Note: the PDK is modified. The flow below ran on IHP SG13G2 with a modified .lib file, in which the cells' delays, pin capacitances and power were randomly rescaled. The results are therefore not those of the original IHP SG13G2. The other PDK files (.lef, .gds, wire RC) are unchanged.

===== src/rtl/cdc_in_arbiter.sv =====
// cdc_in_arbiter: round-robin burst arbiter feeding one usb_cdc IN byte channel.
// Each grant optionally emits a {HDR_TAG, id} header, then up to MAX_BURST payload bytes.
// Ports:
//   clk_i, rst_i             clock, synchronous active-high reset
//   src_data_i/valid_i       SOURCES byte streams (source k on bits [8k+7:8k])
//   src_ready_o              per-source accept strobe (combinational)
//   dst_data_o/valid_o       registered byte to usb_cdc in_data/in_valid
//   dst_ready_i              usb_cdc in_ready
//   grant_o                  one-hot current grant, 0 while arbitrating
module cdc_in_arbiter #(
    parameter int          SOURCES   = 2,
    parameter int          MAX_BURST = 8,
    parameter int          HEADER_EN = 1,
    parameter logic [3:0]  HDR_TAG   = 4'hA
) (
    input  logic                   clk_i,
    input  logic                   rst_i,
    input  logic [8*SOURCES-1:0]   src_data_i,
    input  logic [SOURCES-1:0]     src_valid_i,
    output logic [SOURCES-1:0]     src_ready_o,
    output logic [7:0]             dst_data_o,
    output logic                   dst_valid_o,
    input  logic                   dst_ready_i,
    output logic [SOURCES-1:0]     grant_o
);

    localparam int CW = $clog2(MAX_BURST + 1);

    localparam logic [1:0] ST_ARB   = 2'd0;
    localparam logic [1:0] ST_HDR   = 2'd1;
    localparam logic [1:0] ST_BURST = 2'd2;

    localparam logic [CW-1:0] LAST_BYTE = CW'(MAX_BURST - 1);
    localparam logic [3:0]    LAST_SRC  = 4'(SOURCES - 1);
    localparam logic [4:0]    NSRC      = 5'(SOURCES);

    logic [1:0]    state;
    logic [3:0]    ptr;
    logic [3:0]    cur;
    logic [CW-1:0] count;

    // Zero-extended views so every index is a clean 4-bit select.
    logic [15:0]   valid16;
    logic [127:0]  data128;

    logic          free;
    logic          cur_valid;
    logic [7:0]    cur_data;
    logic          load;
    logic [7:0]    load_data;
    logic          found;
    logic [3:0]    pick;
    logic [4:0]    cand;
    logic [15:0]   pick_oh;
    logic [3:0]    next_ptr;

    assign valid16   = 16'(src_valid_i);
    assign data128   = 128'(src_data_i);
    assign free      = ~dst_valid_o | dst_ready_i;
    assign cur_valid = valid16[cur];
    assign cur_data  = data128[{cur, 3'b000} +: 8];
    assign pick_oh   = 16'd1 << pick;
    assign next_ptr  = (cur == LAST_SRC) ? 4'd0 : cur + 4'd1;

    // Search ptr, ptr+1, ... wrapping at SOURCES-1; first valid wins.
    always_comb begin
        found = 1'b0;
        pick  = 4'd0;
        cand  = 5'd0;
        for (int i = 0; i < SOURCES; i++) begin
            cand = {1'b0, ptr} + 5'(i);
            if (cand >= NSRC) cand = cand - NSRC;
            if (!found && valid16[cand[3:0]]) begin
                found = 1'b1;
                pick  = cand[3:0];
            end
        end
    end

    always_comb begin
        load      = 1'b0;
        load_data = cur_data;
        if (free) begin
            if (state == ST_HDR) begin
                load      = 1'b1;
                load_data = {HDR_TAG, cur};
            end else if (state == ST_BURST && cur_valid) begin
                load      = 1'b1;
            end
        end
    end

    assign src_ready_o = (state == ST_BURST && free) ? grant_o : '0;

    always_ff @(posedge clk_i) begin
        if (rst_i) begin
            state       <= ST_ARB;
            ptr         <= 4'd0;
            cur         <= 4'd0;
            count       <= '0;
            grant_o     <= '0;
            dst_valid_o <= 1'b0;
            dst_data_o  <= 8'h00;
        end else begin
            if (free) dst_valid_o <= load;
            if (load) dst_data_o  <= load_data;

            case (state)
                ST_ARB: begin
                    if (found) begin
                        grant_o <= pick_oh[SOURCES-1:0];
                        cur     <= pick;
                        count   <= '0;
                        state   <= (HEADER_EN != 0) ? ST_HDR
                                                    : ST_BURST;
                    end else begin
                        grant_o <= '0;
                    end
                end
                ST_HDR: begin
                    if (free) state <= ST_BURST;
                end
                ST_BURST: begin
                    // End decisions are only taken when the
                    // output register can move.
                    if (free) begin
                        if (cur_valid) begin
                            count <= count + CW'(1);
                            if (count == LAST_BYTE) begin
                                state   <= ST_ARB;
                                ptr     <= next_ptr;
                                grant_o <= '0;
                            end
                        end else begin
                            state   <= ST_ARB;
                            ptr     <= next_ptr;
                            grant_o <= '0;
                        end
                    end
                end
                default: begin
                    state   <= ST_ARB;
                    grant_o <= '0;
                end
            endcase
        end
    end

endmodule


===== config.mk =====
export PLATFORM = ihp-sg13g2
export DESIGN_NAME = cdc_in_arbiter
export DESIGN_NICKNAME = d
export VERILOG_FILES = /design/src/rtl/cdc_in_arbiter.sv
export SDC_FILE = /design/constraint.sdc
export NUM_CORES = 1
export LEC_CHECK = 0
export BUFFER_PORTS_ARGS = -buffer_cell sg13g2_buf_2
export CAP_MARGIN = 30
export CORE_MARGIN = 35
export CORE_UTILIZATION = 57
export DETAILED_ROUTE_END_ITERATION = 6
export LIB_FILES = /design/modified/sg13g2_stdcell_typ_1p20V_25C.lib
export PLACE_DENSITY = 0.83
export SYNTH_ARGS = -nofsm -noshare
export SYNTH_HDL_FRONTEND = slang
export SYNTH_SLANG_ARGS = --single-unit

===== constraint.sdc =====
create_clock -name clk_i -period 3.4 [get_ports clk_i]
set_clock_uncertainty 0.2 [all_clocks]
set_input_delay 0.34 -clock clk_i [delete_from_list [all_inputs] [get_ports clk_i]]
set_output_delay 0.34 -clock clk_i [all_outputs]
set_load 0.005 [all_outputs]

===== ihp-sg13g2_excerpts/config.mk =====
# Some lines of ihp-sg13g2/config.mk
# The design's config.mk overrides what is set with ?=.
export DONT_USE_CELLS += \
sg13g2_lgcp_1 \
sg13g2_sighold \
sg13g2_slgcp_1 \
sg13g2_dfrbp_2
export CORE_MARGIN ?= 17.5
export PLACE_DENSITY ?= 0.65
export MIN_ROUTING_LAYER    ?= Metal2
export MAX_ROUTING_LAYER    ?= Metal5

===== ihp-sg13g2_excerpts/tech.lef =====
# Some lines of ihp-sg13g2/lef/sg13g2_tech.lef
LAYER Metal2
  TYPE ROUTING ;
  DIRECTION VERTICAL ;
  PITCH 0.48 ;
  WIDTH 0.20 ;
END Metal2
LAYER Metal3
  TYPE ROUTING ;
  DIRECTION HORIZONTAL ;
  PITCH 0.42 ;
  WIDTH 0.20 ;
END Metal3
LAYER Metal4
  TYPE ROUTING ;
  DIRECTION VERTICAL ;
  PITCH 0.48 ;
  WIDTH 0.20 ;
END Metal4
LAYER Metal5
  TYPE ROUTING ;
  DIRECTION HORIZONTAL ;
  PITCH 0.42 ;
  WIDTH 0.20 ;
END Metal5
# Some lines of ihp-sg13g2/lef/sg13g2_stdcell.lef
SITE CoreSite
  CLASS CORE ;
  SIZE 0.48 BY 3.78 ;
END CoreSite

===== ihp-sg13g2_excerpts/setRC.tcl =====
# Some lines of ihp-sg13g2/setRC.tcl
# kohm/um and pF/um, for estimates until the routed wires are extracted.
set_layer_rc -layer Metal2 -resistance 2.53519E-03 -capacitance 1.69121E-04
set_layer_rc -layer Metal3 -resistance 1.54329E-03 -capacitance 1.82832E-04
set_layer_rc -layer Metal4 -resistance 6.31424E-04 -capacitance 1.66454E-04
set_layer_rc -layer Metal5 -resistance 6.84051E-04 -capacitance 8.57431E-05
set_wire_rc -signal -resistance 2.07259E-03 -capacitance 1.73072E-04
set_wire_rc -clock -resistance 2.48603E-03 -capacitance 1.44812E-04

===== ihp-sg13g2_excerpts/modified/cells.lib =====
/* Modified .lib (not the original IHP SG13G2 values) */
/* Excerpt of the modified library that the flow read. Cells: for some kinds of gate, the type with
   the most total area after synthesis (run 1). Some cells of the worst setup path after synthesis
   (run 1) are included. Delay tables are given for some arcs of that path, cut to the rows and
   columns near its slews and loads. Further tables are examples, with their first few index points
   only. Everything else is left out. */
/* /design/modified/sg13g2_stdcell_typ_1p20V_25C.lib (modified) */
library (sg13g2_stdcell_typ_1p20V_25C) {
  delay_model : table_lookup;
  capacitive_load_unit (1,pf);
  leakage_power_unit : "1pW";
  time_unit : "1ns";
  voltage_unit : "1V";
  nom_voltage : 1.2;
  power_lut_template (POWER_7x7ds1) {
    variable_1 : input_transition_time;
    variable_2 : total_output_net_capacitance;
  }
  lu_table_template (TIMING_DELAY_7x7ds1) {
    variable_1 : input_net_transition;
    variable_2 : total_output_net_capacitance;
  }
  power_lut_template (passive_POWER_7x1ds1) {
    variable_1 : input_transition_time;
  }
  cell (sg13g2_a21oi_1) {
    area : 9.072;
    cell_leakage_power : 103.029;
    pin (Y) {
      direction : "output";
      function : "!((A1*A2)+B1)";
      timing () {
        related_pin : "A1";
        timing_sense : negative_unate;
        timing_type : combinational;
        cell_rise (TIMING_DELAY_7x7ds1) {
          index_1 ("0.0186, 0.0966");
          index_2 ("0.001, 0.0234, 0.039");
          values ( \
            "0.0403428, 0.153685, 0.231113", \
            "0.0624771, 0.181599, 0.259392" \
          );
        }
      }
    }
    pin (A1) {
      direction : "input";
      capacitance : 0.00247141;
      rise_capacitance : 0.00244845;
      fall_capacitance : 0.00249437;
    }
    pin (A2) {
      direction : "input";
      capacitance : 0.00250058;
      rise_capacitance : 0.00253857;
      fall_capacitance : 0.00246259;
    }
    pin (B1) {
      direction : "input";
      capacitance : 0.0023602;
      rise_capacitance : 0.00241802;
      fall_capacitance : 0.00230239;
    }
  }
  cell (sg13g2_and2_1) {
    area : 9.072;
    cell_leakage_power : 155.499;
    pin (X) {
      direction : "output";
      function : "(A*B)";
    }
    pin (A) {
      direction : "input";
      capacitance : 0.00231373;
      rise_capacitance : 0.00231538;
      fall_capacitance : 0.00231207;
    }
    pin (B) {
      direction : "input";
      capacitance : 0.00230787;
      rise_capacitance : 0.00235644;
      fall_capacitance : 0.00225929;
    }
  }
  cell (sg13g2_and3_2) {
    area : 12.7008;
    pin (X) {
      direction : "output";
      function : "(A*B*C)";
      timing () {
        related_pin : "B";
        timing_sense : positive_unate;
        timing_type : combinational;
        cell_rise (TIMING_DELAY_7x7ds1) {
          index_1 ("0.0186, 0.0966, 0.174");
          index_2 ("0.001, 0.0468");
          values ( \
            "0.11625, 0.201642", \
            "0.147441, 0.233214", \
            "0.1723, 0.259486" \
          );
        }
      }
    }
    pin (A) {
      direction : "input";
      capacitance : 0.00232456;
      rise_capacitance : 0.00232116;
      fall_capacitance : 0.00232795;
    }
    pin (B) {
      direction : "input";
      capacitance : 0.0022968;
      rise_capacitance : 0.00233946;
      fall_capacitance : 0.00225415;
    }
    pin (C) {
      direction : "input";
      capacitance : 0.00230033;
      rise_capacitance : 0.00235322;
      fall_capacitance : 0.00224745;
    }
  }
  cell (sg13g2_buf_8) {
    area : 23.5872;
    cell_leakage_power : 505.664;
    pin (X) {
      direction : "output";
      function : "A";
      timing () {
        related_pin : "A";
        timing_sense : positive_unate;
        timing_type : combinational;
        cell_rise (TIMING_DELAY_7x7ds1) {
          index_1 ("0.0186, 0.0966");
          index_2 ("0.001, 0.1872");
          values ( \
            "0.0497247, 0.114553", \
            "0.0833739, 0.149249" \
          );
        }
      }
    }
    pin (A) {
      direction : "input";
      capacitance : 0.00865144;
      rise_capacitance : 0.00879594;
      fall_capacitance : 0.00850695;
    }
  }
  cell (sg13g2_dfrbpq_1) {
    area : 48.9888;
    cell_leakage_power : 413.518;
    pin (Q) {
      direction : "output";
      function : "IQ";
      timing () {
        related_pin : "CLK";
        timing_sense : non_unate;
        timing_type : rising_edge;
        cell_rise (TIMING_DELAY_7x7ds1) {
          index_1 ("0.0186, 0.0966");
          index_2 ("0.001, 0.0234");
          values ( \
            "0.232905, 0.330118", \
            "0.288886, 0.386956" \
          );
        }
      }
    }
    pin (CLK) {
      direction : "input";
      capacitance : 0.00210496;
      rise_capacitance : 0.00225671;
      fall_capacitance : 0.00192791;
      internal_power () {
        rise_power (passive_POWER_7x1ds1) {
          index_1 ("0.0186, 0.0966, 0.174");
          values ( \
            "0.00938978, 0.00906142, 0.00908386" \
          );
        }
      }
    }
    pin (D) {
      direction : "input";
      capacitance : 0.00107891;
      rise_capacitance : 0.00107124;
      fall_capacitance : 0.00108659;
    }
    pin (RESET_B) {
      direction : "input";
      capacitance : 0.00386586;
      rise_capacitance : 0.00387341;
      fall_capacitance : 0.00385957;
    }
    ff (IQ,IQN) {
      clear : "RESET_B'";
      clocked_on : "CLK";
      next_state : "D";
    }
  }
  cell (sg13g2_inv_1) {
    area : 5.4432;
    cell_leakage_power : 90.7246;
    pin (Y) {
      direction : "output";
      function : "!(A)";
      timing () {
        related_pin : "A";
        timing_sense : negative_unate;
        timing_type : combinational;
        cell_rise (TIMING_DELAY_7x7ds1) {
          index_1 ("0.0186, 0.0966, 0.174");
          index_2 ("0.001, 0.0234");
          values ( \
            "0.020976, 0.0865948", \
            "0.0406301, 0.129927", \
            "0.0504485, 0.164251" \
          );
        }
      }
    }
    pin (A) {
      direction : "input";
      capacitance : 0.00212191;
      rise_capacitance : 0.00216021;
      fall_capacitance : 0.00208363;
    }
  }
  cell (sg13g2_mux2_1) {
    area : 18.144;
    cell_leakage_power : 367.045;
    pin (X) {
      direction : "output";
      function : "(!S*A0)+(S*A1)";
      timing () {
        related_pin : "A0";
        timing_sense : positive_unate;
        timing_type : combinational;
        cell_rise (TIMING_DELAY_7x7ds1) {
          index_1 ("0.0186, 0.0966, 0.174");
          index_2 ("0.001, 0.0234, 0.039");
          values ( \
            "0.0653205, 0.123709, 0.160411", \
            "0.0946831, 0.153347, 0.190128", \
            "0.114664, 0.174066, 0.210966" \
          );
        }
      }
      internal_power () {
        related_pin : "S";
        rise_power (POWER_7x7ds1) {
          index_1 ("0.0186, 0.0966");
          index_2 ("0.001, 0.0234");
          values ( \
            "0.00889523, 0.00926822", \
            "0.00880572, 0.0091598" \
          );
        }
      }
    }
    pin (A0) {
      direction : "input";
      capacitance : 0.00255811;
      rise_capacitance : 0.00259717;
      fall_capacitance : 0.00251903;
    }
    pin (A1) {
      direction : "input";
      capacitance : 0.00265384;
      rise_capacitance : 0.00269275;
      fall_capacitance : 0.00261493;
    }
    pin (S) {
      direction : "input";
      capacitance : 0.00464629;
      rise_capacitance : 0.00468886;
      fall_capacitance : 0.00460371;
    }
  }
  cell (sg13g2_nand2b_1) {
    area : 9.072;
    cell_leakage_power : 154.342;
    pin (Y) {
      direction : "output";
      function : "!(!A_N*B)";
      timing () {
        related_pin : "A_N";
        timing_sense : positive_unate;
        timing_type : combinational;
        cell_rise (TIMING_DELAY_7x7ds1) {
          index_1 ("0.0186, 0.0966");
          index_2 ("0.001, 0.0234, 0.039");
          values ( \
            "0.0526108, 0.118739, 0.162695", \
            "0.0862955, 0.153, 0.197145" \
          );
        }
      }
    }
    pin (A_N) {
      direction : "input";
      capacitance : 0.00235429;
      rise_capacitance : 0.00238571;
      fall_capacitance : 0.00232287;
    }
    pin (B) {
      direction : "input";
      capacitance : 0.00317664;
      rise_capacitance : 0.0033009;
      fall_capacitance : 0.00305239;
    }
  }
  cell (sg13g2_nor2b_2) {
    area : 12.7008;
    pin (Y) {
      direction : "output";
      function : "!(A+!B_N)";
      timing () {
        related_pin : "B_N";
        timing_sense : positive_unate;
        timing_type : combinational;
        cell_rise (TIMING_DELAY_7x7ds1) {
          index_1 ("0.0966, 0.174, 0.3294");
          index_2 ("0.001, 0.0468");
          values ( \
            "0.152725, 0.330286", \
            "0.185797, 0.364397", \
            "0.234354, 0.415049" \
          );
        }
      }
    }
    pin (A) {
      direction : "input";
      capacitance : 0.00521792;
      rise_capacitance : 0.00536174;
      fall_capacitance : 0.0050741;
    }
    pin (B_N) {
      direction : "input";
      capacitance : 0.00246603;
      rise_capacitance : 0.00250702;
      fall_capacitance : 0.00242505;
    }
  }
  cell (sg13g2_nor4_2) {
    area : 21.7728;
    cell_leakage_power : 315.265;
    pin (Y) {
      direction : "output";
      function : "!(A+B+C+D)";
      internal_power () {
        related_pin : "D";
        rise_power (POWER_7x7ds1) {
          index_1 ("0.0186, 0.0966");
          index_2 ("0.001, 0.0468, 0.078");
          values ( \
            "0.00595334, 0.00647276, 0.00646012", \
            "0.00569496, 0.00608537, 0.00614967" \
          );
        }
      }
    }
    pin (A) {
      direction : "input";
      capacitance : 0.00529817;
      rise_capacitance : 0.00523696;
      fall_capacitance : 0.00535937;
    }
    pin (B) {
      direction : "input";
      capacitance : 0.00525979;
      rise_capacitance : 0.00524383;
      fall_capacitance : 0.00527574;
    }
    pin (C) {
      direction : "input";
      capacitance : 0.0052183;
      rise_capacitance : 0.00524414;
      fall_capacitance : 0.00519245;
    }
    pin (D) {
      direction : "input";
      capacitance : 0.00509125;
      rise_capacitance : 0.00526119;
      fall_capacitance : 0.00492132;
    }
  }
  cell (sg13g2_o21ai_1) {
    area : 9.072;
    cell_leakage_power : 122.841;
    pin (Y) {
      direction : "output";
      function : "!((A1+A2)*B1)";
      timing () {
        related_pin : "A1";
        timing_sense : negative_unate;
        timing_type : combinational;
        cell_rise (TIMING_DELAY_7x7ds1) {
          index_1 ("0.0186, 0.0966");
          index_2 ("0.001, 0.0234, 0.039");
          values ( \
            "0.0949149, 0.31755, 0.469997", \
            "0.135395, 0.363565, 0.516414" \
          );
        }
      }
    }
    pin (A1) {
      direction : "input";
      capacitance : 0.00313554;
      rise_capacitance : 0.00322169;
      fall_capacitance : 0.0030494;
    }
    pin (A2) {
      direction : "input";
      capacitance : 0.00310676;
      rise_capacitance : 0.00328061;
      fall_capacitance : 0.0029329;
    }
    pin (B1) {
      direction : "input";
      capacitance : 0.00298496;
      rise_capacitance : 0.00306865;
      fall_capacitance : 0.00290127;
    }
  }
  cell (sg13g2_or3_1) {
    area : 12.7008;
    cell_leakage_power : 91.4423;
    pin (X) {
      direction : "output";
      function : "(A+B+C)";
      timing () {
        related_pin : "A";
        timing_sense : positive_unate;
        timing_type : combinational;
        cell_rise (TIMING_DELAY_7x7ds1) {
          index_1 ("0.0186, 0.0966, 0.174");
          index_2 ("0.001, 0.0234");
          values ( \
            "0.0632653, 0.129553", \
            "0.103333, 0.170007", \
            "0.130574, 0.198319" \
          );
        }
      }
    }
    pin (A) {
      direction : "input";
      capacitance : 0.00212727;
      rise_capacitance : 0.00213594;
      fall_capacitance : 0.0021186;
    }
    pin (B) {
      direction : "input";
      capacitance : 0.00207266;
      rise_capacitance : 0.00210279;
      fall_capacitance : 0.00204252;
    }
    pin (C) {
      direction : "input";
      capacitance : 0.00197053;
      rise_capacitance : 0.0020495;
      fall_capacitance : 0.00189156;
    }
  }
  cell (sg13g2_tiehi) {
    area : 7.2576;
    cell_leakage_power : 43.5496;
    pin (L_HI) {
      direction : "output";
      function : "1";
    }
  }
  cell (sg13g2_xor2_1) {
    area : 14.5152;
    cell_leakage_power : 140.461;
    pin (X) {
      direction : "output";
      function : "(A^B)";
      timing () {
        related_pin : "A";
        timing_sense : non_unate;
        timing_type : combinational;
        cell_rise (TIMING_DELAY_7x7ds1) {
          index_1 ("0.0186, 0.0966");
          index_2 ("0.001, 0.0234, 0.039");
          values ( \
            "0.0616625, 0.2002, 0.295085", \
            "0.0917066, 0.234955, 0.330148" \
          );
        }
      }
    }
    pin (A) {
      direction : "input";
      capacitance : 0.00511329;
      rise_capacitance : 0.00517415;
      fall_capacitance : 0.00505242;
    }
    pin (B) {
      direction : "input";
      capacitance : 0.00457069;
      rise_capacitance : 0.00464293;
      fall_capacitance : 0.00449846;
    }
  }
}

Results with the modified .lib:
* The excerpt's cells in the synthesized netlist (run 1)
Instances and area:
- dfrbpq_1 | count 21, total area 1028.8 um^2
- mux2_1 | count 8, total area 145.2 um^2
- nor4_2 | count 4, total area 87.1 um^2
- a21oi_1 | count 9, total area 81.6 um^2
- o21ai_1 | count 8, total area 72.6 um^2
- and2_1 | count 7, total area 63.5 um^2
- nand2b_1 | count 5, total area 45.4 um^2
- inv_1 | count 7, total area 38.1 um^2
- nor2b_2 | count 2, total area 25.4 um^2
- buf_8 | count 1, total area 23.6 um^2
- xor2_1 | count 1, total area 14.5 um^2
- and3_2 | count 1, total area 12.7 um^2
- or3_1 | count 1, total area 12.7 um^2
- tiehi | count 1, total area 7.3 um^2
- types not in the excerpt (16) | count 57, total area 582.3 um^2
- all cells | count 133, total area 2240.6 um^2

* Worst setup path after synthesis (run 1), arc by arc
OpenSTA, ideal clock, no wires.
Launch: path kind reg-to-reg, launch clock arrival 0.0000 ns
Arcs:
- dfrbpq_1 | timing arc CLK to Q, edges rise to rise, input transition 0.0000 ns, fanout 6, output load 0.0183 pF, cell delay 0.2944 ns, output arrival 0.2944 ns
- nor2b_2 | timing arc B_N to Y, edges rise to rise, input transition 0.1244 ns, fanout 4, output load 0.0111 pF, cell delay 0.2040 ns, output arrival 0.4984 ns
- and3_2 | timing arc B to X, edges rise to rise, input transition 0.1034 ns, fanout 3, output load 0.0138 pF, cell delay 0.1736 ns, output arrival 0.6720 ns
- buf_8 | timing arc A to X, edges rise to rise, input transition 0.0530 ns, fanout 10, output load 0.0451 pF, cell delay 0.0800 ns, output arrival 0.7520 ns
- nor2_2 | timing arc B to Y, edges rise to fall, input transition 0.0330 ns, fanout 1, output load 0.0052 pF, cell delay 0.0382 ns, output arrival 0.7902 ns
- nor4_2 | timing arc C to Y, edges fall to rise, input transition 0.0404 ns, fanout 1, output load 0.0011 pF, cell delay 0.1291 ns, output arrival 0.9193 ns
End of the path: arrival time 0.9193 ns, required time 2.9880 ns, path slack 2.0687 ns

Results with the modified .lib:
==> results.md, run 1 <==
* CP Launch Type: register
* Most common flop cell mapped by yosys: dfrbpq_1
* Crit path max fanout at 6
* CTS tree: done
* Slew @ Worst Pin at 455.0 ps
* Final Util at 0.7744
* Final Non-Filler Cells at roughly 200
* Die Span Y at 132.7 um
* Vias per cell at approximately 5.7
* Gpl congestion at 0.5145
* Power Density at roughly 170 nW/um^2
* # Post-CTS Setup Buffers at 0
* HP Class: primary input to register
* Worst vdd ir at around 1400 uV
* Dpl hpwl at 4.128 mm
* Final period util at 0.4991
* Worst-Skew Late Latency at 160 ps
* Crit path DAT at 1160 ps
* Pre-CTS setup slack at between 1500 and 2000 ps
* Root buf cell: buf_2
* Drt drc at 0
* Post-route cell area at roughly 2700 um^2
* Final TNS setup at 0 ps
* Vias in the first global route at 1055
* Share of layout cells above drive strength 1 at 0.2872
* YS warnings at 1
* RSZ-0062 raised after global routing: false
* Status: complete, no violations
* GRT Util Overall at 0.03747
* Area fraction of the dominant cell type after synthesis at 0.4591
* Syn_area_per_cell at 16.85 um^2
* Tap cells at 0
* First-pass GRT wire length at 7.344 mm
* Die extent in x at 132.7 um
* Total CTS buffers at 5
* Area after DPL at 2673 um^2
* Area delta synth->final at 22.27%
* Die area at 17610 um^2
* CTS clk-pin slew, worst paths at 50 ps
* Overall power at 0.4661 mW
* Pleak at 53.85 nW
* Count of different cell masters after synthesis at 30
* Count of final hold-check violations at 0
* # rows at 15
* Core area at between 3000 and 4000 um^2
* Count leader, synth: dfrbpq_1
* Crit path capture type: output pin
* Crit Path Category: register to output pin
* Fillers at 170
* Port buffer count at 33
* TritonRoute pass-1 iters at 4
* Initial antenna violation count at 0
* WHS at 172.6 ps
* Number of setup violations in the final report at 0
* Sequential area share after synthesis at 0.4591
* Clock Path Buffers at 2
* Max Freq at 589.3 MHz
* Required time of the critical path at approximately 2900 ps
* Largest net degree at the start of global routing at 9
* Vias at 1120
* Initial core utilization at 0.6333
* Synthesized area at roughly 2200 um^2
* Final antenna-violating net count at 0
* Synth top area cells: dfrbpq_1 (46%), mux2_1 (6.5%), nor4_2 (3.9%), a21oi_1 (3.6%), nor2_1 (3.2%)
* Routed WL per cell at between 20 and 30 um
* Cts repair resizes at 0
* Slew headroom at 0.8185
* Cell taking the most area after synthesis: dfrbpq_1
* Num ports at 34
* Final Critical Period at ~1700 ps
* Synthesized flop and latch total at 21
* H-tree depth at 2
* Synth cell count leaders: dfrbpq_1 (21), nor2_1 (10), a21oi_1 (9), mux2_1 (8), o21ai_1 (8)
* Gr ovfl total at 0
* Final net count at 215
* Cts hold-fix bufs at 0
* Diodes inserted at 0
* Worst setup margin at 1703 ps
* Max-cap viol count at 0
* Syn Inst Count at 133
* Max-fanout violation count at 0
* Final Max Tran Viols at 0
* Sinks on Clock Net at 21
* 1st-iter DRT viols at 74
* WL final at 5.008 mm
* Dpl cells at 187
[critical path, cell delays in order (launching register included)]
cell and delay, ps:
dfrbpq_1 370, nand2b_1 210, nor2_1 220, and2_1 130, buf_2 70
[power breakdown]
part	switching, mW	internal, mW	total [mW]
combinational	0.0387	0.0341	0.0729
clock	0.0454	0.0406	0.0861
sequential	0.00829	0.299	0.307
[kinds of logic (layout without fill, tap and decap cells)]
logic type | Yosys count | in the layout | share of synthesized area
flip-flops | 21 | 21 | 0.4591
buffers and inverters | 12 | 54 | 0.04211
AO/OA/AOI/OAI | 27 | 27 | 0.1238
multiplexers | 8 | 8 | 0.06478
other | 1 | 21 | 0.003239
XOR/XNOR | 1 | 1 | 0.006478
AND/OR/NAND/NOR | 63 | 63 | 0.3004
[cell type report]
type / count / area [um^2] / share of cell area
timing repair buffer: 39 / 342.9 / 0.1252
inverter: 7 / 38.10 / 0.01391
clock buffer: 8 / 67.13 / 0.02450
multi-input combinational: 99 / 1110 / 0.4053
tie: 21 / 152.4 / 0.05563
sequential: 21 / 1029 / 0.3755
[flip-flops by register name (all words and copies together), names as in the netlist]
name         cells
dst_data_o       8
count            4
ptr              3
grant_o          2
state            2
cur              1
dst_valid_o      1
[layer usage]
layer,up-vias,wire length [um],track usage
Metal5,-,16,0
Metal4,2,159,0
Metal3,32,2102,0.05799
Metal2,500,2729,0.09574
Metal1,586,-,-
[placed cells by master, fill, tap and decap left out, types with 2 or more instances in the layout]
| cell | n |
|---|---|
| nor3_1 | 3 |
| a21oi_1 | 9 |
| nand2_1 | 6 |
| a221oi_1 | 2 |
| nor3_2 | 4 |
| buf_1 | 9 |
| nor2_2 | 6 |
| nor2_1 | 10 |
| nand2b_1 | 5 |
| inv_1 | 7 |
| mux2_1 | 8 |
| nor4_2 | 4 |
| a22oi_1 | 4 |
| dfrbpq_1 | 21 |
| o21ai_1 | 8 |
| and2_1 | 7 |
| nor2b_2 | 2 |
| nand3_1 | 4 |
| buf_2 | 38 |
| a21o_1 | 4 |
| nor4_1 | 5 |
| nand3b_1 | 2 |
| tiehi | 21 |
[path summary, 6_finish.rpt]
path	start	end	slack, ps	cells past startpoint
max	state[0]$_SDFFE_PP0P_	src_ready_o[0]	1700	4
min	src_data_i[0]	dst_data_o[0]$_SDFFE_PP0P_	170	3
max reg2reg	state[1]$_SDFFE_PP0P_	dst_data_o[1]$_SDFFE_PP0P_	1710	5
min reg2reg	ptr[1]$_SDFFE_PP0P_	ptr[1]$_SDFFE_PP0P_	210	1
(Power assumes the default switching activity.)
==> run 2: changes to the inputs <==
Settings changed: ABC_AREA set to 1, CORE_UTILIZATION 57 to 46, PLACE_DENSITY 0.83 to 0.73.
Clock period 3.4 ns to 1.5 ns, I/O delays scaled along.
Results with the modified .lib:
==> run 2 against run 1 <==
- utilization shrank 13 points
- synthesized area down 10%
- routed wire length is 8.4% lower
- die area up 5.2%
- non-clock buffer count grew 1
- via count decreased by 8.0%
- critical path type is now register to register
==> results.md, run 2 <==
* 1st-iter DRT viols at 44
* First-pass GRT wire length at 6.724 mm
* Net load switching power at 0.1990 mW
* Initial core utilization at 0.5050
* Crit path capture type: register
* Total CTS buffers at 5
* Final antenna-violating net count at 0
* Complex-gate fraction of the synthesized area at 0.1372
* Final period util at 0.9039
* Syn Inst Count at approximately 130
* Cell Chain, Critical Path: inv_4 -> nand2_2 -> nor2_2 -> nand2_2 -> nand2_2 -> inv_4 -> a22oi_1 -> nand2b_1 -> inv_2
* Post-route cell area at 2575 um^2
* Clock group share of total power at 0.195
* Final Max Tran Viols at 0
* Post-synthesis mux area share at 0.04517
* CTS tree: done
* Die area at approximately 19000 um^2
* Crit path max fanout at 7
* Main combinational cell family by area after synthesis: simple AND/OR/NAND/NOR gates
* Cts repair resizes at 0
* Synth top area cells: dfrbpq_1 (51%), a21oi_1 (8.1%), nand2_1 (8.0%), mux2_1 (4.5%), inv_1 (4.1%)
* XOR/XNOR share of the synthesized area at 0
* CP Launch Type: register
* Max-cap viol count at 0
* Gpl congestion at 0.5242
* Synthesized area at 2009 um^2
* Commonest non-fill, non-tap cell in the layout: buf_2
* Pint at around 0.83 mW
* HP Class: primary input to register
* Reg power frac at 0.668
* Max FFs per register at 8
* Core area at 3977 um^2
* Vias at between 1k and 1.5k
* # rows at 16
* Num ports at 34
* Simple-Gate Fraction of Synth Area at 0.2250
* WHS at 11.13 ps
* Area delta synth->final at 28.18%
* Most common flop cell mapped by yosys: dfrbpq_1
* Max stage delay on crit path at 300 ps
* Max Freq at about 740 MHz
* Clock Path Buffers at 2
* CTS clk-pin slew, worst paths at 50 ps
* Sinks on Clock Net at 21
* Largest Register: dst_data_o
* Crit path DAT at 1170 ps
* Vias per cell at roughly 5.2
* Slew headroom at 0.9460
* Most Frequent Cell on Critical Path: nand2_2
* Power Density at between 300 and 400 nW/um^2
* Synth cell count leaders: nand2_1 (22), dfrbpq_1 (21), a21oi_1 (18), inv_1 (15), nand3_1 (8)
* Worst-Skew Late Latency at between 150 and 200 ps
* Final TNS setup at 0 ps
* RSZ-0062 raised after global routing: false
* Most used cells in the layout excluding fill and tap cells: buf_2 (38), nand2_1 (22), dfrbpq_1 (21), tiehi (21), a21oi_1 (18)
* Pleak at 79.53 nW
* Area after DPL at around 2500 um^2
* Cell taking the most area after synthesis: dfrbpq_1
* Share of layout cells above drive strength 1 at 0.2563
* Area fraction of the dominant cell type after synthesis at 0.5122
* WL final at 4.587 mm
* Count of different cell masters after synthesis at 21
* Routed WL per cell at 23.05 um
* Comb pwr share at 0.137
* Final Critical Period at 1356 ps
* Dpl hpwl at 3.848 mm
* Max-fanout violation count at 0
* Status: complete, no violations
* Drt drc at 0
* Number of setup violations in the final report at 0
* CP delay by family, top: simple AND/OR/NAND/NOR gates
* Die extent in x at 136.1 um
* Worst vdd ir at 3449 uV
* Die Span Y at 136.1 um
* CP max-delay cell: dfrbpq_1
* Final net count at approximately 220
* Initial antenna violation count at 0
* GRT Util Overall at 0.03404
* Syn_area_per_cell at 15.10 um^2
* Crit Path Category: register to register
* Port buffer count at 33
* # Post-CTS Setup Buffers at 0
* Worst Path Buf+Inv at 3
* Tap cells at 0
* Largest net degree at the start of global routing at 9
* H-tree depth at 2
* Diodes inserted at 0
* Gr ovfl total at 0
* Required time of the critical path at around 1300 ps
* Sequential area share after synthesis at 0.5122
* Vias in the first global route at about 1.0k
* Root buf cell: buf_2
* YS warnings at 1
* Synthesized flop and latch total at 21
* Switch share at 0.1933
* Count of final hold-check violations at 0
* Top Registers: dst_data_o (8), count (4), ptr (3)
* Count leader, synth: nand2_1
* TritonRoute pass-1 iters at 4
* Slew @ Worst Pin at 135.4 ps
[run 2: cell count changes after synthesis, moves of 4 or more]
cell | before | now
and2_1 | 7 | 2
nor4_2 | 4 | 0
inv_1 | 7 | 15
inv_2 | 0 | 5
nor3_2 | 4 | 0
nor2_1 | 10 | 6
nand2_2 | 0 | 5
nor4_1 | 5 | 0
nand2_1 | 6 | 22
nor2_2 | 6 | 1
a21oi_1 | 9 | 18
nand3_1 | 4 | 8
[run 2: stage by stage]
stage                     utilization  setup slack (ps)  std cells  total power, mW
after global placement         0.6223             206.4        189           0.8321
after global routing           0.6474             47.19        199            1.076
after detailed placement       0.6223             168.3        189           0.8370
final                          0.6474             144.2        199            1.030
after CTS                      0.6474             137.0        199            1.040
after floorplan                     -             285.3        153           0.7728
[run 2: cell type report]
class                      instances  area (um^2)
multi-input combinational         87        818.3
tie                               21        152.4
inverter                          22        139.7
clock buffer                       8        67.13
timing repair buffer              40        368.3
sequential                        21         1029
fill                             214         1403
[run 2: cells by family after synthesis]
kind of cell | Yosys count
other cells | 1
buf+inv | 24
mux | 5
flops | 21
simple gates | 53
compound gates | 29
[run 2: tightest hold or removal path: stages]
cell and delay [ps]:
buf_2 50, and2_1 60, a21oi_1 30, a21oi_1 40
[run 2: path summary, 6_finish.rpt]
kind                            cells after the start                   from  slack (ps)                    endpoint
worst min-delay path                                4          src_data_i[5]          10  dst_data_o[5]$_SDFFE_PP0P_
worst max register to register                      9  state[0]$_SDFFE_PP0P_         140  dst_data_o[3]$_SDFFE_PP0P_
worst max-delay path                                9  state[0]$_SDFFE_PP0P_         140  dst_data_o[3]$_SDFFE_PP0P_
worst min register to register                      1    ptr[3]$_SDFFE_PP0P_         200         ptr[3]$_SDFFE_PP0P_
[run 2: layer usage]
| metal | part of all wire | routed length, um | GRT usage |
|---|---|---|---|
| Metal5 | 0.00022 | 1 | 0 |
| Metal4 | 0.026 | 118 | 0 |
| Metal2 | 0.52 | 2381 | 0.08131 |
| Metal3 | 0.45 | 2085 | 0.05726 |
[run 2: power by group through the flow]
| stage | Combinational, mW | Clock [mW] | Sequential, mW |
|---|---|---|---|
| 2_1_floorplan | 0.0771 | 0 | 0.696 |
| 3_3_place_gp | 0.136 | 0 | 0.697 |
| 3_5_place_dp | 0.140 | 0 | 0.697 |
| 4_1_cts | 0.144 | 0.209 | 0.687 |
| 5_1_grt | 0.159 | 0.228 | 0.689 |
| 6_report | 0.141 | 0.201 | 0.687 |
[run 2: timing repair]
item	CTS	global route
endpoints found under the setup margin	0	0
hold buffers	2	0
endpoints found under the hold margin	6	0
==> run 3: changes to the inputs <==
Settings changed: CORE_MARGIN 35 to 20.
Results with the modified .lib:
==> run 3 against run 2 <==
- die area down 39%
- global-route usage up 2.1 points
- final area up 0.92%
- hold slack worse by 2.6 ps
- worst setup slack worse by 3.7 ps
- combinational power about the same
- via count down 0.97%
- flip-flop and latch count unchanged
- sequential power about the same
- maximum frequency down 0.27%
- critical endpoint unchanged
- highest routed layer is now Metal4
==> results.md, run 3 (synthesized netlist as in run 2, its figures left out) <==
* Switch share at 0.1974
* Vias at 1020
* Slew headroom at 0.9355
* Max-cap viol count at 0
* Dpl hpwl at approximately 3.3 mm
* Most Frequent Cell on Critical Path: nand2_2
* Largest net degree at the start of global routing at 9
* Final Critical Period at 1360 ps
* Storage element area at 1029 um^2
* First-pass GRT wire length at 6.552 mm
* Pint at 0.8320 mW
* Comb pwr share at 0.138
* Max stage delay on crit path at around 300 ps
* Max-fanout violation count at 0
* GRT Util Overall at 0.05466
* Max Freq at 735.5 MHz
* Worst-Skew Late Latency at ~180 ps
* CP Launch Type: register
* Count of final hold-check violations at 0
* Diodes inserted at 0
* CTS tree: done
* Die area at 11250 um^2
* # rows at 16
* Final antenna-violating net count at 0
* Die Span Y at roughly 110 um
* Dpl cells at 190
* Final Max Tran Viols at 0
* Final net count at approximately 220
* WL Metal2 at 2.159 mm
* Worst vdd ir at 2409 uV
* HP Class: primary input to register
* Tap cells at 0
* Port buffer count at 33
* Crit Path Category: register to register
* Final period util at 0.9064
* WHS at 8.531 ps
* Max FFs per register at 8
* Routed WL per cell at 20.31 um
* Sinks on Clock Net at 21
* Share of layout cells above drive strength 1 at 0.2537
* Area delta synth->final at 29.36%
* Net load switching power at 0.2047 mW
* CP max-delay cell: dfrbpq_1
* Final TNS setup at 0 ps
* Initial core utilization at 0.5050
* Crit path capture type: register
* Number of setup violations in the final report at 0
* Fillers at 220
* Pleak at 76.94 nW
* Vias per cell at 5.075
* Reg power frac at 0.662
* Clock Path Buffers at 2
* Top Registers: dst_data_o (8), count (4), ptr (3)
* Crit path DAT at about 1200 ps
* Cts repair resizes at 0
* # Post-CTS Setup Buffers at 0
* Cell Chain, Critical Path: inv_4 -> nand2_2 -> nor2_2 -> nand2_2 -> nand2_2 -> inv_4 -> a22oi_1 -> nand2b_1 -> inv_2
* CTS clk-pin slew, worst paths at 60 ps
* Required time of the critical path at 1320 ps
* Root buf cell: buf_2
* Wire length on Metal3 at 1.812 mm
* Metal4 wire length at roughly 110 um
* Vias in the first global route at 1107
* Most used cells in the layout excluding fill and tap cells: buf_2 (38), nand2_1 (22), dfrbpq_1 (21), tiehi (21), a21oi_1 (18)
* TritonRoute pass-1 iters at 4
* Drt drc at 0
* RSZ-0062 raised after global routing: false
* Final Non-Filler Cells at 201
* H-tree depth at 2
* Status: complete, no violations
* Gr ovfl total at 0
* Initial antenna violation count at 0
* 1st-iter DRT viols at between 70 and 80
* Total CTS buffers at 5
* Num ports at 34
* Clock group share of total power at 0.200
* Die extent in x at between 100 and 150 um
* Gpl congestion at 0.5688
* Multi-input gate area at 818.3 um^2
* Commonest non-fill, non-tap cell in the layout: buf_2
* Largest Register: dst_data_o
* Power Density at 399.0 nW/um^2
* WL final at 4.083 mm
* Slew @ Worst Pin at 161.7 ps
* Crit path max fanout at 7
* DR top layer: Metal4
* Core area at approximately 4000 um^2
## run 3: changes by cell type in the layout (fill, tap and decap cells not counted), sizes merged
| cell | previous run | this run |
|---|---|---|
| buf | 46 | 47 |
| dlygate4sd3 | 2 | 3 |
## run 3: cell type report
type                    count  share of cell area
flip-flops and latches     21              0.3959
multi-input cells          87              0.3149
repair buffers             42              0.1508
tie cells                  21             0.05866
inverters                  22             0.05377
clock buffers               8             0.02584
## run 3: power by group through the flow
stage	Sequential, mW	Combinational (mW)	Clock (mW)
after floorplan	0.696	0.0771	0
after global placement	0.697	0.134	0
after detailed placement	0.697	0.138	0
after CTS	0.687	0.142	0.211
after global routing	0.688	0.160	0.239
final	0.687	0.143	0.207
## run 3: repair_timing
action	in CTS	in global routing
endpoints found under the setup margin	0	0
hold endpoints to repair	3	1
hold buffers	2	1
## run 3: worst paths after layout
kind | startpoint | to | slack [ps] | cells past startpoint
min | dst_ready_i | dst_valid_o$_SDFFE_PP0P_ | 9 | 4
max | state[0]$_SDFFE_PP0P_ | dst_data_o[3]$_SDFFE_PP0P_ | 140 | 9
max reg2reg | state[0]$_SDFFE_PP0P_ | dst_data_o[3]$_SDFFE_PP0P_ | 140 | 9
min reg2reg | ptr[1]$_SDFFE_PP0P_ | ptr[1]$_SDFFE_PP0P_ | 190 | 1
## run 3: critical path, delay by kind of cell (launching register included)
family | cells | cell delay [ps]
compound gates | 1 | 60
buf+inv | 3 | 120
flops | 1 | 300
simple gates | 5 | 540
## run 3: metrics by stage
step / area (um^2) / worst slack (ps) / power, mW / util
after global placement: 2482 / 207.9 / 0.8304 / 0.6241
after floorplan: 2154 / 285.3 / 0.7728 / -
after detailed placement: 2482 / 172.5 / 0.8348 / 0.6241
after CTS: 2582 / 141.6 / 1.040 / 0.6492
final: 2598 / 140.5 / 1.037 / 0.6533
after global routing: 2598 / 26.92 / 1.087 / 0.6533
## run 3: routing by layer
metal / vias to the layer above / global-route usage
Metal5: - / 0
Metal1: 562 / -
Metal2: 440 / 0.1374
Metal4: 0 / 0
Metal3: 18 / 0.08756
